`src/rtl/sqrt_job_scheduler_pkg.sv`:
```
// sqrt_sched_pkg: shared definitions for the square-root job scheduler.
// Holds the FSM state encoding, register word offsets (addr[3:2]), CTRL bit
// indices, STATUS bit positions and a small count-saturation helper.
package sqrt_sched_pkg;

    typedef enum logic [1:0] {
        S_IDLE  = 2'd0,
        S_ISSUE = 2'd1,
        S_WAIT  = 2'd2
    } state_e;

    // Register word offsets, compared against addr[3:2]
    localparam logic [1:0] REG_OP_PUSH     = 2'd0;
    localparam logic [1:0] REG_RESULT      = 2'd1;
    localparam logic [1:0] REG_STATUS_CTRL = 2'd2;
    localparam logic [1:0] REG_IRQ_EN      = 2'd3;

    // CTRL write bits; every set bit acts in the same cycle
    localparam int CTRL_POP_BIT     = 0;
    localparam int CTRL_CLR_OVF_BIT = 1;
    localparam int CTRL_FLUSH_BIT   = 2;

    // STATUS read bit positions
    localparam int STAT_OP_EMPTY      = 0;
    localparam int STAT_OP_FULL       = 1;
    localparam int STAT_RES_EMPTY     = 2;
    localparam int STAT_RES_FULL      = 3;
    localparam int STAT_BUSY          = 4;
    localparam int STAT_OVF_ERR       = 5;
    localparam int STAT_OP_COUNT_LSB  = 8;
    localparam int STAT_RES_COUNT_LSB = 12;

    // The STATUS count fields are 4 bits wide; a depth-16 FIFO holding 16
    // entries reports 15 there (the full flag disambiguates).
    function automatic logic [3:0] sat_count4(input logic [4:0] cnt);
        if (cnt > 5'd15) begin
            return 4'hF;
        end else begin
            return cnt[3:0];
        end
    endfunction

endpackage

```
`src/rtl/sqrt_job_scheduler_if.sv`:
```
// sqrt_job_scheduler_if: bus and sqrt-core signals of the job scheduler.
//   cs, we, addr, wdata   register write/select from the host bus
//   rdata                 combinational register read data
//   core_start            one-cycle start pulse to the sqrt core
//   core_operand          operand, stable from start until done
//   core_done             one-cycle completion pulse from the core
//   core_result           result, valid while core_done is high
//   irq                   level interrupt, result available
// slave = scheduler view, master = host/core view.
interface sqrt_job_scheduler_if #(
    parameter int RES_W = 16
);
    logic             cs;
    logic             we;
    logic [31:0]      addr;
    logic [31:0]      wdata;
    logic [31:0]      rdata;
    logic             core_start;
    logic [31:0]      core_operand;
    logic             core_done;
    logic [RES_W-1:0] core_result;
    logic             irq;

    modport slave (
        input  cs, we, addr, wdata, core_done, core_result,
        output rdata, core_start, core_operand, irq
    );

    modport master (
        output cs, we, addr, wdata, core_done, core_result,
        input  rdata, core_start, core_operand, irq
    );
endinterface

```
`src/rtl/sqrt_job_scheduler_sync_fifo.sv`:
```
// sync_fifo: single-clock FIFO with synchronous active-low reset and flush.
//   clk, reset_n   clock and synchronous active-low reset
//   flush          empties the FIFO; wins over push and pop
//   push, wdata    write request (ignored when full)
//   pop            read request (ignored when empty)
//   rdata          head entry (meaningful only when not empty)
//   full, empty    state of the current cycle
//   count          number of stored entries
// DEPTH must be a power of two so the pointers wrap naturally.
module sync_fifo #(
    parameter  int WIDTH = 32,
    parameter  int DEPTH = 4,
    localparam int PTR_W = $clog2(DEPTH),
    localparam int CNT_W = PTR_W + 1
) (
    input  logic             clk,
    input  logic             reset_n,
    input  logic             flush,
    input  logic             push,
    input  logic             pop,
    input  logic [WIDTH-1:0] wdata,
    output logic [WIDTH-1:0] rdata,
    output logic             full,
    output logic             empty,
    output logic [CNT_W-1:0] count
);
    logic [WIDTH-1:0] mem_r [DEPTH];
    logic [PTR_W-1:0] wr_ptr_r;
    logic [PTR_W-1:0] rd_ptr_r;
    logic [CNT_W-1:0] count_r;
    logic             do_push_s;
    logic             do_pop_s;

    // Qualify requests against the current full/empty flags
    always_comb begin
        do_push_s = push & ~full;
        do_pop_s  = pop & ~empty;
    end

    // Storage array; no reset needed since reads are gated by empty
    always_ff @(posedge clk) begin
        if (do_push_s && !flush) begin
            mem_r[wr_ptr_r] <= wdata;
        end
    end

    // Pointer and occupancy bookkeeping
    always_ff @(posedge clk) begin
        if (!reset_n || flush) begin
            wr_ptr_r <= '0;
            rd_ptr_r <= '0;
            count_r  <= '0;
        end else begin
            if (do_push_s) begin
                wr_ptr_r <= wr_ptr_r + PTR_W'(1);
            end
            if (do_pop_s) begin
                rd_ptr_r <= rd_ptr_r + PTR_W'(1);
            end
            case ({do_push_s, do_pop_s})
                2'b10:   count_r <= count_r + CNT_W'(1);
                2'b01:   count_r <= count_r - CNT_W'(1);
                default: count_r <= count_r;
            endcase
        end
    end

    assign rdata = mem_r[rd_ptr_r];
    assign full  = (count_r == CNT_W'(DEPTH));
    assign empty = (count_r == CNT_W'(0));
    assign count = count_r;

endmodule

```
`src/rtl/sqrt_job_scheduler.sv`:
```
// sqrt_job_scheduler: queues operands for an external sqrt core, issues them
// one at a time and buffers the returned results for the host.
//   clk       sole clock, rising edge
//   reset_n   synchronous active-low reset
//   bus       sqrt_job_scheduler_if.slave: cs/we/addr/wdata/rdata register
//             port (0x0 OP_PUSH, 0x4 RESULT, 0x8 STATUS/CTRL, 0xC IRQ_EN),
//             core_start/core_operand/core_done/core_result core port, irq
// Parameters: FIFO_DEPTH (operand and result FIFO depth), RES_W (result width).
// Optional macro SQRT_SCHED_IRQ_EN enables the IRQ_EN register and irq output;
// without it irq is tied low and 0xC reads as zero.
module sqrt_job_scheduler
    import sqrt_sched_pkg::*;
#(
    parameter int FIFO_DEPTH = 4,
    parameter int RES_W      = 16
) (
    input  logic                clk,
    input  logic                reset_n,
    sqrt_job_scheduler_if.slave bus
);
    localparam int CNT_W = $clog2(FIFO_DEPTH) + 1;

    state_e           state_r;
    state_e           next_state_s;
    logic             op_full_s, op_empty_s, res_full_s, res_empty_s;
    logic [CNT_W-1:0] op_count_s, res_count_s;
    logic [31:0]      op_head_s;
    logic [RES_W-1:0] res_head_s;
    logic [1:0]       reg_sel_s;
    logic             wr_s, push_req_s, ctrl_wr_s;
    logic             flush_s, res_pop_s, clr_ovf_s;
    logic             op_pop_s, res_push_s;
    logic             ovf_err_r, discard_r, core_start_r;
    logic [31:0]      core_operand_r;
    logic [31:0]      status_s, rdata_s;
    logic             irq_en_s;
    logic             unused_addr_s;

    assign reg_sel_s     = bus.addr[3:2];
    assign unused_addr_s = ^{bus.addr[31:4], bus.addr[1:0]};

    // Register write decode and CTRL actions
    always_comb begin
        wr_s       = bus.cs & bus.we;
        push_req_s = wr_s & (reg_sel_s == REG_OP_PUSH);
        ctrl_wr_s  = wr_s & (reg_sel_s == REG_STATUS_CTRL);
        flush_s    = ctrl_wr_s & bus.wdata[CTRL_FLUSH_BIT];
        clr_ovf_s  = ctrl_wr_s & bus.wdata[CTRL_CLR_OVF_BIT];
        res_pop_s  = ctrl_wr_s & bus.wdata[CTRL_POP_BIT] & ~res_empty_s;
    end

    sync_fifo #(.WIDTH(32), .DEPTH(FIFO_DEPTH)) u_op_fifo (
        .clk     (clk),
        .reset_n (reset_n),
        .flush   (flush_s),
        .push    (push_req_s),
        .pop     (op_pop_s),
        .wdata   (bus.wdata),
        .rdata   (op_head_s),
        .full    (op_full_s),
        .empty   (op_empty_s),
        .count   (op_count_s)
    );

    sync_fifo #(.WIDTH(RES_W), .DEPTH(FIFO_DEPTH)) u_res_fifo (
        .clk     (clk),
        .reset_n (reset_n),
        .flush   (flush_s),
        .push    (res_push_s),
        .pop     (res_pop_s),
        .wdata   (bus.core_result),
        .rdata   (res_head_s),
        .full    (res_full_s),
        .empty   (res_empty_s),
        .count   (res_count_s)
    );

    // Sticky overflow flag: a push against a full operand FIFO is dropped
    always_ff @(posedge clk) begin
        if (!reset_n) begin
            ovf_err_r <= 1'b0;
        end else if (clr_ovf_s) begin
            ovf_err_r <= 1'b0;
        end else if (push_req_s && op_full_s) begin
            ovf_err_r <= 1'b1;
        end else begin
            ovf_err_r <= ovf_err_r;
        end
    end

    // FSM state register
    always_ff @(posedge clk) begin
        if (!reset_n) begin
            state_r <= S_IDLE;
        end else begin
            state_r <= next_state_s;
        end
    end

    // FSM next state; issue only when a result slot is guaranteed
    always_comb begin
        next_state_s = state_r;
        op_pop_s     = 1'b0;
        res_push_s   = 1'b0;
        case (state_r)
            S_IDLE: begin
                // A flush in this cycle empties the queue, so do not launch
                if (!op_empty_s && !res_full_s && !flush_s) begin
                    next_state_s = S_ISSUE;
                end else begin
                    next_state_s = S_IDLE;
                end
            end
            S_ISSUE: begin
                op_pop_s     = 1'b1;
                next_state_s = S_WAIT;
            end
            S_WAIT: begin
                if (bus.core_done) begin
                    next_state_s = S_IDLE;
                    if (!flush_s && !discard_r) begin
                        res_push_s = 1'b1;
                    end else begin
                        res_push_s = 1'b0;
                    end
                end else begin
                    next_state_s = S_WAIT;
                end
            end
            default: begin
                next_state_s = S_IDLE;
            end
        endcase
    end

    // Remembers that the job in flight was flushed so its result is dropped
    always_ff @(posedge clk) begin
        if (!reset_n) begin
            discard_r <= 1'b0;
        end else if (state_r == S_WAIT && bus.core_done) begin
            discard_r <= 1'b0;
        end else if (flush_s && state_r != S_IDLE) begin
            discard_r <= 1'b1;
        end else begin
            discard_r <= discard_r;
        end
    end

    // Core start pulse and operand, registered so they align with ISSUE
    always_ff @(posedge clk) begin
        if (!reset_n) begin
            core_start_r   <= 1'b0;
            core_operand_r <= 32'd0;
        end else if (next_state_s == S_ISSUE) begin
            core_start_r   <= 1'b1;
            core_operand_r <= op_head_s;
        end else begin
            core_start_r   <= 1'b0;
            core_operand_r <= core_operand_r;
        end
    end

`ifdef SQRT_SCHED_IRQ_EN
    logic irq_en_r;

    // Interrupt enable register at offset 0xC
    always_ff @(posedge clk) begin
        if (!reset_n) begin
            irq_en_r <= 1'b0;
        end else if (wr_s && reg_sel_s == REG_IRQ_EN) begin
            irq_en_r <= bus.wdata[0];
        end else begin
            irq_en_r <= irq_en_r;
        end
    end

    assign irq_en_s = irq_en_r;
`else
    assign irq_en_s = 1'b0;
`endif

    // STATUS word assembly
    always_comb begin
        status_s                                  = 32'd0;
        status_s[STAT_OP_EMPTY]                   = op_empty_s;
        status_s[STAT_OP_FULL]                    = op_full_s;
        status_s[STAT_RES_EMPTY]                  = res_empty_s;
        status_s[STAT_RES_FULL]                   = res_full_s;
        status_s[STAT_BUSY]                       = (state_r != S_IDLE);
        status_s[STAT_OVF_ERR]                    = ovf_err_r;
        status_s[STAT_OP_COUNT_LSB +: 4]          = sat_count4(5'(op_count_s));
        status_s[STAT_RES_COUNT_LSB +: 4]         = sat_count4(5'(res_count_s));
    end

    // Side-effect-free read mux
    always_comb begin
        rdata_s = 32'd0;
        if (bus.cs) begin
            case (reg_sel_s)
                REG_RESULT: begin
                    if (res_empty_s) begin
                        rdata_s = 32'd0;
                    end else begin
                        rdata_s = 32'(res_head_s);
                    end
                end
                REG_STATUS_CTRL: rdata_s = status_s;
                REG_IRQ_EN:      rdata_s = {31'd0, irq_en_s};
                default:         rdata_s = 32'd0;
            endcase
        end else begin
            rdata_s = 32'd0;
        end
    end

    assign bus.rdata        = rdata_s;
    assign bus.core_start   = core_start_r;
    assign bus.core_operand = core_operand_r;
    assign bus.irq          = irq_en_s & ~res_empty_s;

endmodule

```
`src/flat_wrapper.sv`:
```
// flat-port wrapper written by rule: the top's interface ports become plain ports
module sqrt_job_scheduler_flat import sqrt_sched_pkg::*;
#(
    parameter int FIFO_DEPTH = 4,
    parameter int RES_W      = 16
)
  (clk, reset_n, bus_cs, bus_we, bus_addr, bus_wdata, bus_core_done, bus_core_result, bus_rdata, bus_core_start, bus_core_operand, bus_irq);
  sqrt_job_scheduler_if #(.RES_W(RES_W)) bus_i ();
  input  logic clk;
  input  logic reset_n;
  input wire logic [$bits(bus_i.cs)-1:0] bus_cs;
  input wire logic [$bits(bus_i.we)-1:0] bus_we;
  input wire logic [$bits(bus_i.addr)-1:0] bus_addr;
  input wire logic [$bits(bus_i.wdata)-1:0] bus_wdata;
  input wire logic [$bits(bus_i.core_done)-1:0] bus_core_done;
  input wire logic [$bits(bus_i.core_result)-1:0] bus_core_result;
  output wire logic [$bits(bus_i.rdata)-1:0] bus_rdata;
  output wire logic [$bits(bus_i.core_start)-1:0] bus_core_start;
  output wire logic [$bits(bus_i.core_operand)-1:0] bus_core_operand;
  output wire logic [$bits(bus_i.irq)-1:0] bus_irq;
  assign bus_i.cs = bus_cs;
  assign bus_i.we = bus_we;
  assign bus_i.addr = bus_addr;
  assign bus_i.wdata = bus_wdata;
  assign bus_i.core_done = bus_core_done;
  assign bus_i.core_result = bus_core_result;
  assign bus_rdata = bus_i.rdata;
  assign bus_core_start = bus_i.core_start;
  assign bus_core_operand = bus_i.core_operand;
  assign bus_irq = bus_i.irq;
  sqrt_job_scheduler #(.FIFO_DEPTH(FIFO_DEPTH), .RES_W(RES_W)) u_core (.clk(clk), .reset_n(reset_n), .bus(bus_i));
endmodule
```
`config.mk`:
```
export PLATFORM = asap7
export DESIGN_NAME = sqrt_job_scheduler_flat
export DESIGN_NICKNAME = d
export VERILOG_FILES = /design/src/rtl/sqrt_job_scheduler_pkg.sv /design/src/rtl/sqrt_job_scheduler_if.sv /design/src/rtl/sqrt_job_scheduler_sync_fifo.sv /design/src/rtl/sqrt_job_scheduler.sv /design/src/flat_wrapper.sv
export SDC_FILE = /design/constraint.sdc
export NUM_CORES = 1
export LEC_CHECK = 0
export BUFFER_PORTS_ARGS = -buffer_cell BUFx2_ASAP7_75t_R
export CORE_ASPECT_RATIO = 1.2
export CORE_MARGIN = 3
export CORE_UTILIZATION = 37
export CORNER = TC
export DETAILED_ROUTE_END_ITERATION = 6
export PLACE_DENSITY = 0.59
export SETUP_SLACK_MARGIN = 50.0
export SLEW_MARGIN = 20
export SYNTH_ARGS = -nofsm -noshare
export SYNTH_HDL_FRONTEND = slang
export SYNTH_SLANG_ARGS = --single-unit
```
`constraint.sdc`:
```
# times in ps, capacitances in fF
create_clock -name clk -period 710 [get_ports clk]
set_input_delay 106.5 -clock clk [delete_from_list [all_inputs] [get_ports clk]]
set_output_delay 106.5 -clock clk [all_outputs]
set_load 2 [all_outputs]
```
==> results by group, run 1 <==
Power and ir drop
  – Leak Pwr: 161 nW
  – Pwr/cell area: 5710 mW/mm^2
  – Switching Fraction: 0.234
  – Switching power: 0.232 mW
  – Clock network power share: 0.341
  – Total power: around 1 mW
  – Internal cell power: 0.760 mW
  – Comb power frac: 0.146
  – Max VDD drop: 0.00239 V
  – Flop pwr share: 0.512

Drt
  – DRC viols: 0
  – Vias: ~10,000
  – Antenna Nets Post-Route: 0
  – DRT Pass-1 Iters: 4
  – Routed length per placed instance: between 2 and 2.5 um
  – Wirelength, routed: around 3.4 mm
  – Detail Route M4 WL: 321 um
  – Routed length on M2: 1.33 mm
  – Vias/cell: ~6.9
  – Highest routed layer: M5
  – DR WL M3: 1.61 mm
  – DR iter-0 viols: about 180

Global route
  – Gr usage total: 0.0545
  – Largest net degree at the start of global routing: 85
  – Vias in the first global route: 9,321
  – Grt ovf: 0
  – First-pass GRT wire length: approximately 5 mm

Critical path
  – Cell family with most CP delay: flip-flops
  – Critical path launch point type: flip-flop
  – Crit path capture type: primary output
  – Crit-path cells: BUFx3, NAND2x1, OA211x2, OA21x2, AO21x1, BUFx2
  – Worst Path Buf+Inv: 2
  – Crit-path max FO: 48
  – CP Class: flip-flop to primary output
  – Critical Path RT: 604 ps
  – Critical path arrival: 423 ps
  – Critical path's slowest cell: DFFHQNx2
  – Biggest cell delay along the critical path: 143 ps

Place
  – DPL Wire Length: 2.17 mm
  – Port buffer count: 103
  – Placed insts: between 1,000 and 1,500
  – Routability cong.: 0.525
  – Dpl cell area: 166 sq um

Cells and area
  – Multi-input gate area: 73.7 sq um
  – Design Area, Final: approximately 170 sq um
  – Nets@finish: roughly 1,400
  – Most frequent cells in the layout: DFFHQNx1 (242), AO21x1 (192), INVx1 (153), NAND2x1 (149), NOR2x1 (145)
  – Fill count: 2,077
  – Post-layout util: 0.410
  – Area growth, synth to finish: 8.36%
  – Share of cells above drive strength 1: 0.228
  – Fin cells: 1,514
  – Antenna cells: 0
  – Most common cell after layout, fill and taps aside: DFFHQNx1
  – Register Area: around 71 sq um

CTS
  – Post-CTS Hold Buffers: 0
  – H-tree depth: 1
  – Max Buffers Root-to-Sink: 3
  – CTS tree: done
  – Clk slew on worst S/H paths: 19 ps
  – Root buf cell: BUFx8
  – Total CTS buffers: 15
  – Post-CTS Setup Repair Bufs: 0
  – Post-CTS Resized: 0
  – Clock Latency Late Sink: between 80 and 90 ps
  – Clock sinks: 244

STA
  – TNS Setup: 0 ps
  – Clock skew: roughly 6.6 ps
  – Final hold violations: 0
  – RSZ-0062 raised after global routing: false
  – Final Max Slew Viols: 0
  – Slew margin rel.: 0.333
  – Final period util: 0.746
  – Worst-Margin Slew: between 200 and 250 ps
  – Post-layout min period: approximately 530 ps
  – Setup violators final: 0
  – FMAX: roughly 1900 MHz

Synthesis
  – Sequential area share after synthesis: 0.443
  – Ys async rst share: 0
  – Synthesis Warnings: 1
  – Synth cell types: 30
  – Synth Flop Type: DFFHQNx1
  – Synthesized instance count: about 1,300
  – Number of synthesized register bits: around 240
  – Post-Synthesis Cell Area: 161 sq um
  – Syn_area_per_cell: approximately 0.12 sq um

Floorplan
  – Die X: 25.0 um
  – Cell Rows: 83
  – Io pins: between 150 and 200
  – Core area: between 400 and 500 sq um
  – Die Y: around 29 um
  – Die area: 721 sq um
  – Starting Density: 0.378

Min path
  – Hold Crit Class: primary input to flip-flop

Run
  – MaxCap Viol Count: 0

Outcome
  – Status: finished, final reports clean
==> area by class of cell <==
| cell class | instances | area share |
|---|---|---|
| inverter | 154 | 0.0389 |
| timing repair buffer | 123 | 0.0579 |
| tie | 17 | 0.00427 |
| clock inverter | 2 | 0.00109 |
| multi-input combinational | 785 | 0.424 |
| sequential | 244 | 0.409 |
| tap | 166 | 0.0278 |
| clock buffer | 23 | 0.0370 |
==> metrics by stage <==
stage,hold WS (ps),setup WS (ps)
floorplan,63.3,360
global placement,64.9,245
detailed placement,64.8,243
CTS,45.5,172
global route,42.7,159
finish,47.6,180
==> path summary, 6_finish.rpt <==
kind | startpoint | end | slack [ps] | cells after the start
setup / recovery | flip-flop | bus_rdata[8] | 180 | 6
hold / removal | bus_wdata[11] | u_core.u_op_fifo.mem_r[1][11] | 48 | 2
setup reg to reg | u_core.u_res_fifo.count[0] | u_core.u_res_fifo.mem_r[0][10] | 314 | 8
hold reg to reg | u_core.bus.core_operand[15] | u_core.bus.core_operand[15] | 65 | 2
==> metal layers <==
layer,vias up,global-route usage
M7,-,0
M6,0,0
M5,0,0.0138
M4,91,0.0204
M3,412,0.111
M2,5579,0.119
M1,4312,-
==> power by group through the flow <==
stage	Sequential [mW]	Combinational [mW]	Clock (mW)
finish	0.509	0.145	0.339
global placement	0.522	0.144	0
global route	0.510	0.154	0.355
floorplan	0.520	0.127	0
CTS	0.510	0.146	0.345
detailed placement	0.523	0.145	0
==> synthesized netlist by cell type (2+ instances only) <==
master | n | area share
BUFx3 | 11 | 0.0060
OA211x2 | 95 | 0.069
AOI21x1 | 3 | 0.0022
AND4x1 | 36 | 0.023
NAND2x1 | 149 | 0.081
INVx1 | 153 | 0.042
OR3x1 | 38 | 0.021
BUFx2 | 86 | 0.039
NOR2x1 | 145 | 0.079
OR2x2 | 2 | 0.0011
BUFx6f | 4 | 0.0036
OAI21x1 | 4 | 0.0029
DFFHQNx1 | 244 | 0.44
AND2x2 | 11 | 0.0060
NOR3x1 | 2 | 0.0020
AND5x1 | 2 | 0.0015
BUFx4f | 9 | 0.0065
XNOR2x2 | 7 | 0.0070
OR4x1 | 4 | 0.0025
AO21x1 | 192 | 0.10
AND3x1 | 50 | 0.027
OA21x2 | 39 | 0.025
==> flip-flops by register name (all words and copies together), names as in the netlist, 3 cells and up, named ones only <==
| register | cells |
|---|---|
| u_core.u_res_fifo.mem_r | 64 |
| u_core.u_res_fifo.count | 3 |
| u_core.u_op_fifo.mem_r | 128 |
| u_core.bus.core_operand | 32 |
| u_core.u_op_fifo.count | 3 |
==> kinds of logic (layout without fill, tap and decap cells) <==
kind of cell | count (synthesis) | count (layout) | share of synthesized area
AND/OR/NAND/NOR | 444 | 444 | 0.248
AO/OA/AOI/OAI | 334 | 334 | 0.204
buffers and inverters | 264 | 302 | 0.0973
flip-flops | 244 | 244 | 0.443
XOR/XNOR | 7 | 7 | 0.00699
other | 1 | 17 | 0.000272
No activity file was read; power rests on OpenSTA's default activity.
==> run 2: changes to the inputs <==
--- a/config.mk
+++ b/config.mk
@@ -11,7 +11,7 @@
 export CORE_UTILIZATION = 37
 export CORNER = TC
 export DETAILED_ROUTE_END_ITERATION = 6
-export PLACE_DENSITY = 0.59
+export PLACE_DENSITY = 0.61
 export SETUP_SLACK_MARGIN = 50.0
 export SLEW_MARGIN = 20
 export SYNTH_ARGS = -nofsm -noshare
==> constraint.sdc (replaced) <==
# times in ps, capacitances in fF
create_clock -name clk -period 450 [get_ports clk]
set_input_delay 67.5 -clock clk [delete_from_list [all_inputs] [get_ports clk]]
set_output_delay 67.5 -clock clk [all_outputs]
set_load 2 [all_outputs]
==> results by group, run 2 (synthesis gave the netlist of run 1 again) <==
Drt
  – Vias: 10,300
  – DR iter-0 viols: 251
  – Routed length per placed instance: 2.19 um
  – DRT Pass-1 Iters: 3
  – DR WL M3: 1.55 mm
  – Routed length on M2: ~1.3 mm
  – DRC viols: 0
  – Wirelength, routed: around 3.3 mm
  – Vias/cell: 6.76
  – Detail Route M4 WL: ~340 um
  – Antenna Nets Post-Route: 0

STA
  – FMAX: 2560 MHz
  – Worst-Margin Slew: around 250 ps
  – Post-layout min period: ~390 ps
  – Final Max Slew Viols: 0
  – Setup violators final: 0
  – Final hold violations: 0
  – Slew margin rel.: 0.211
  – TNS Setup: 0 ps
  – RSZ-0062 raised after global routing: true
  – Clock skew: 6.78 ps
  – Final period util: 0.867

Cells and area
  – Fill count: 2,074
  – Most frequent cells in the layout: DFFHQNx1 (242), AO21x1 (192), INVx1 (152), NAND2x1 (149), NOR2x1 (145)
  – Share of cells above drive strength 1: 0.237
  – Area growth, synth to finish: 8.66%
  – Most common cell after layout, fill and taps aside: DFFHQNx1
  – Biggest register: u_core.u_op_fifo.mem_r
  – Antenna cells: 0
  – Largest register FFs: 128
  – Nets@finish: 1,435
  – Multi-input gate area: about 74 sq um
  – Fin cells: 1,526
  – Register Area: between 70 and 80 sq um

Power and ir drop
  – Max VDD drop: about 0.0032 V
  – Leak Pwr: ~160 nW
  – Pwr/cell area: around 8800 mW/mm^2

Floorplan
  – Core area: around 420 sq um
  – Io pins: 151
  – Die area: 721 sq um
  – Die Y: 28.8 um
  – Starting Density: 0.378
  – Cell Rows: 83
  – Die X: ~25 um

Critical path
  – Critical path's slowest cell: DFFHQNx2
  – Crit path capture type: primary output
  – Worst Path Buf+Inv: 2
  – Crit-path cells: BUFx16f, NAND2x1, OA211x2, AO21x1, AO32x1, BUFx2
  – Cell family with most CP delay: compound AO/OA/AOI/OAI gates
  – Biggest cell delay along the critical path: 67 ps
  – Critical Path RT: around 380 ps
  – CP Class: flip-flop to primary output
  – Crit-path max FO: 32
  – Critical path arrival: around 320 ps
  – Critical path launch point type: flip-flop

Global route
  – Largest net degree at the start of global routing: 81
  – GR peak layer: M2
  – M4 GRT Util: 0.0199
  – Grt ovf: 0
  – First-pass GRT wire length: 5.04 mm
  – GR M3 Demand/Resource: 0.107
  – Vias in the first global route: roughly 9,400
  – Gr usage total: 0.0537
  – GRT M2 Usage: 0.118

CTS
  – Max Buffers Root-to-Sink: 3
  – Clock Latency Late Sink: slightly above 80 ps
  – Root buf cell: BUFx8
  – CTS tree: done
  – Total CTS buffers: 16
  – Clk slew on worst S/H paths: 19 ps
  – Clock sinks: about 240
  – H-tree depth: 1

Place
  – DPL Wire Length: approximately 2.1 mm
  – Port buffer count: 103
  – Placed insts: 1,491
  – Routability cong.: 0.525

Min path
  – Hold Crit Class: primary input to flip-flop

Run
  – MaxCap Viol Count: 0

Outcome
  – Status: finished, final reports clean
-- run 2: final timing paths --
path	end	from	slack, ps	cells past startpoint
min	u_core.u_op_fifo.mem_r[0][25]	bus_wdata[25]	7	2
max reg2reg	u_core.u_res_fifo.mem_r[1][10]	u_core.state_r[0]	85	6
max	bus_rdata[2]	flip-flop	60	6
min reg2reg	u_core.bus.core_operand[31]	u_core.bus.core_operand[31]	65	2
-- run 2: report_power, final --
| part | internal, mW | switching, mW |
|---|---|---|
| Clock | 0.270 | 0.234 |
| Combinational | 0.144 | 0.0851 |
| Sequential | 0.751 | 0.0525 |
| Total | 1.17 | 0.372 |
-- run 2: metal layers --
| metal | vias up | part of all wire |
|---|---|---|
| M7 | - | 0 |
| M5 | 0 | 0.042 |
| M2 | 5486 | 0.39 |
| M3 | 406 | 0.46 |
| M4 | 95 | 0.10 |
| M1 | 4334 | - |
| M6 | 0 | 0 |
-- run 2: area by class of cell --
cell class,instances,area share
Tap cell,166,0.0277
Clock buffer,24,0.0332
Multi-Input combinational cell,785,0.423
Timing Repair Buffer,132,0.0612
Clock inverter,4,0.00368
Inverter,154,0.0389
Tie cell,17,0.00426
Sequential cell,244,0.408
-- run 2: metrics by stage --
step	utilization	power, mW	setup WS (ps)	cell area [sq um]	hold slack, ps
floorplan	-	1.02	139	161	63.3
global placement	0.393	1.05	83.1	167	64.9
detailed placement	0.393	1.05	81.6	167	64.8
CTS	0.409	1.55	49.5	174	4.97
global route	0.411	1.58	46.1	174	4.57
finish	0.411	1.54	60.0	174	6.50
-- run 2: timing repair --
| item | in CTS | in global routing |
|---|---|---|
| pin swaps | 1 | 2 |
| setup endpoints to repair | 16 | 15 |
| hold buffers | 0 | 0 |
| hold endpoints to repair | 0 | 0 |
| gates cloned | 0 | 1 |
| resized for setup | 4 | 4 |
| setup buffers | 3 | 3 |
==> run 3: changes to the inputs <==
--- a/config.mk
+++ b/config.mk
@@ -8,10 +8,10 @@
 export BUFFER_PORTS_ARGS = -buffer_cell BUFx2_ASAP7_75t_R
 export CORE_ASPECT_RATIO = 1.2
 export CORE_MARGIN = 3
-export CORE_UTILIZATION = 37
+export CORE_UTILIZATION = 45
 export CORNER = TC
 export DETAILED_ROUTE_END_ITERATION = 6
-export PLACE_DENSITY = 0.61
+export PLACE_DENSITY = 0.7
 export SETUP_SLACK_MARGIN = 50.0
 export SLEW_MARGIN = 20
 export SYNTH_ARGS = -nofsm -noshare
==> results by group, run 3 (synthesis gave the netlist of run 1 again) <==
Outcome
  – Status: finished, final reports clean

Drt
  – Routed length on M2: roughly 1.3 mm
  – Vias: 10,700
  – DR WL M3: 1.52 mm
  – Antenna Nets Post-Route: 0
  – Vias/cell: 6.75
  – DRT Pass-1 Iters: 4
  – Wirelength, routed: 3.28 mm
  – Detail Route M4 WL: between 300 and 400 um
  – DRC viols: 0
  – Routed length per placed instance: 2.06 um
  – DR iter-0 viols: approximately 220

Global route
  – GRT M2 Usage: 0.138
  – GR peak layer: M2
  – Vias in the first global route: 9,659
  – Largest net degree at the start of global routing: 65
  – M4 GRT Util: 0.0221
  – Grt ovf: 0
  – Gr usage total: 0.0616
  – GR M3 Demand/Resource: 0.122
  – First-pass GRT wire length: 5.05 mm

CTS
  – Max Buffers Root-to-Sink: 3
  – H-tree depth: 1
  – CTS tree: done
  – Total CTS buffers: 29
  – Clk slew on worst S/H paths: 16 ps
  – Root buf cell: BUFx4
  – Clock sinks: 244
  – Clock Latency Late Sink: between 100 and 150 ps

Cells and area
  – Post-layout util: 0.516
  – Area growth, synth to finish: 11.6%
  – Most frequent cells in the layout: DFFHQNx1 (242), AO21x1 (192), BUFx2 (155), INVx1 (152), NAND2x1 (148)
  – Most common cell after layout, fill and taps aside: DFFHQNx1
  – Share of cells above drive strength 1: 0.279
  – Nets@finish: 1,505
  – Antenna cells: 0
  – Largest register FFs: 128
  – Biggest register: u_core.u_op_fifo.mem_r

Floorplan
  – Starting Density: 0.462
  – Core area: around 350 sq um
  – Die Y: roughly 27 um
  – Die X: roughly 23 um
  – Io pins: 151
  – Die area: 620 sq um
  – Cell Rows: between 70 and 80

Critical path
  – Critical path arrival: 333 ps
  – Crit-path max FO: 16
  – CP Class: flip-flop to primary output
  – Critical path launch point type: flip-flop
  – Critical Path RT: 383 ps
  – Crit path capture type: primary output
  – R2r setup slk: between 50 and 60 ps

Power and ir drop
  – Comb power frac: 0.155
  – Flop pwr share: 0.525
  – Switching power: 0.362 mW
  – Clock network power share: 0.320
  – Switching Fraction: 0.236
  – Max VDD drop: between 0.003 and 0.004 V
  – Internal cell power: 1.17 mW
  – Leak Pwr: between 150 and 200 nW
  – Pwr/cell area: ~8500 mW/mm^2

STA
  – FMAX: 2500 MHz
  – Final period util: 0.889
  – Post-layout min period: between 400 and 500 ps
  – Clock skew: 7.92 ps
  – TNS Setup: 0 ps
  – Slew margin rel.: 0.308
  – RSZ-0062 raised after global routing: true
  – Final Max Slew Viols: 0
  – Worst setup margin: 49.8 ps
  – Setup violators final: 0
  – Worst-Margin Slew: 221 ps
  – Final hold violations: 0

Place
  – DPL Wire Length: 2.10 mm
  – Routability cong.: 0.531
  – Port buffer count: roughly 100
  – Pre-CTS setup slack: 81.9 ps

Min path
  – Hold Crit Class: primary input to flip-flop

Run
  – MaxCap Viol Count: 0
==> run 3: what timing repair did <==
action | 4_1_cts | 5_1_grt
gates resized for setup | 15 | 6
endpoints found under the hold margin | 179 | 0
setup endpoints to repair | 16 | 14
hold buffers | 48 | 0
gates cloned | 2 | 0
pin swaps | 2 | 1
setup buffers | 10 | 3
==> run 3: critical path: stages (launching register included) <==
cell      delay, ps
DFFHQNx2         57
BUFx6f           25
BUFx6f           27
NAND2x1          11
OA211x2          35
OA21x2           25
AO21x1           22
BUFx2            23
==> run 3: path summary, 6_finish.rpt <==
path / from / depth (start not counted) / end
max: flip-flop / 7 / bus_rdata[0]
min: bus_core_result[0] / 3 / u_core.u_res_fifo.mem_r[0][0]
max reg2reg: u_core.u_res_fifo.count[1] / 8 / u_core.u_res_fifo.mem_r[1][8]
min reg2reg: u_core.bus.core_operand[6] / 2 / u_core.bus.core_operand[6]
==> run 3: cell type report <==
class / count / area, sq um
multi-input combinational: 785 / 73.9
timing repair buffer: 189 / 15.5
tie: 17 / 0.744
clock inverter: 1 / 0.0729
clock buffer: 49 / 6.71
fill: 1758 / 168
inverter: 154 / 6.78
tap: 150 / 4.37
sequential: 244 / 71.2
==> run 3: per-layer routing <==
metal,vias up,part of all wire
M7,-,0
M6,0,0
M5,2,0.037
M4,104,0.10
M3,444,0.46
M2,5685,0.40
M1,4483,-
==> run 3: power by group through the flow <==
stage	clock, mW	sequential (mW)	combinational (mW)
2_1_floorplan	0	0.821	0.201
3_3_place_gp	0	0.824	0.227
3_5_place_dp	0	0.825	0.229
4_1_cts	0.497	0.805	0.238
5_1_grt	0.518	0.808	0.251
6_report	0.489	0.804	0.238
==> run 3: through the flow <==
step	std cells	cell area [sq um]	hold WS (ps)	total power, mW
finish	1589	179	7.98	1.53
global route	1589	179	0.748	1.58
CTS	1586	179	2.75	1.54
detailed placement	1476	167	64.8	1.05
global placement	1476	167	64.9	1.05
floorplan	1310	161	63.3	1.02
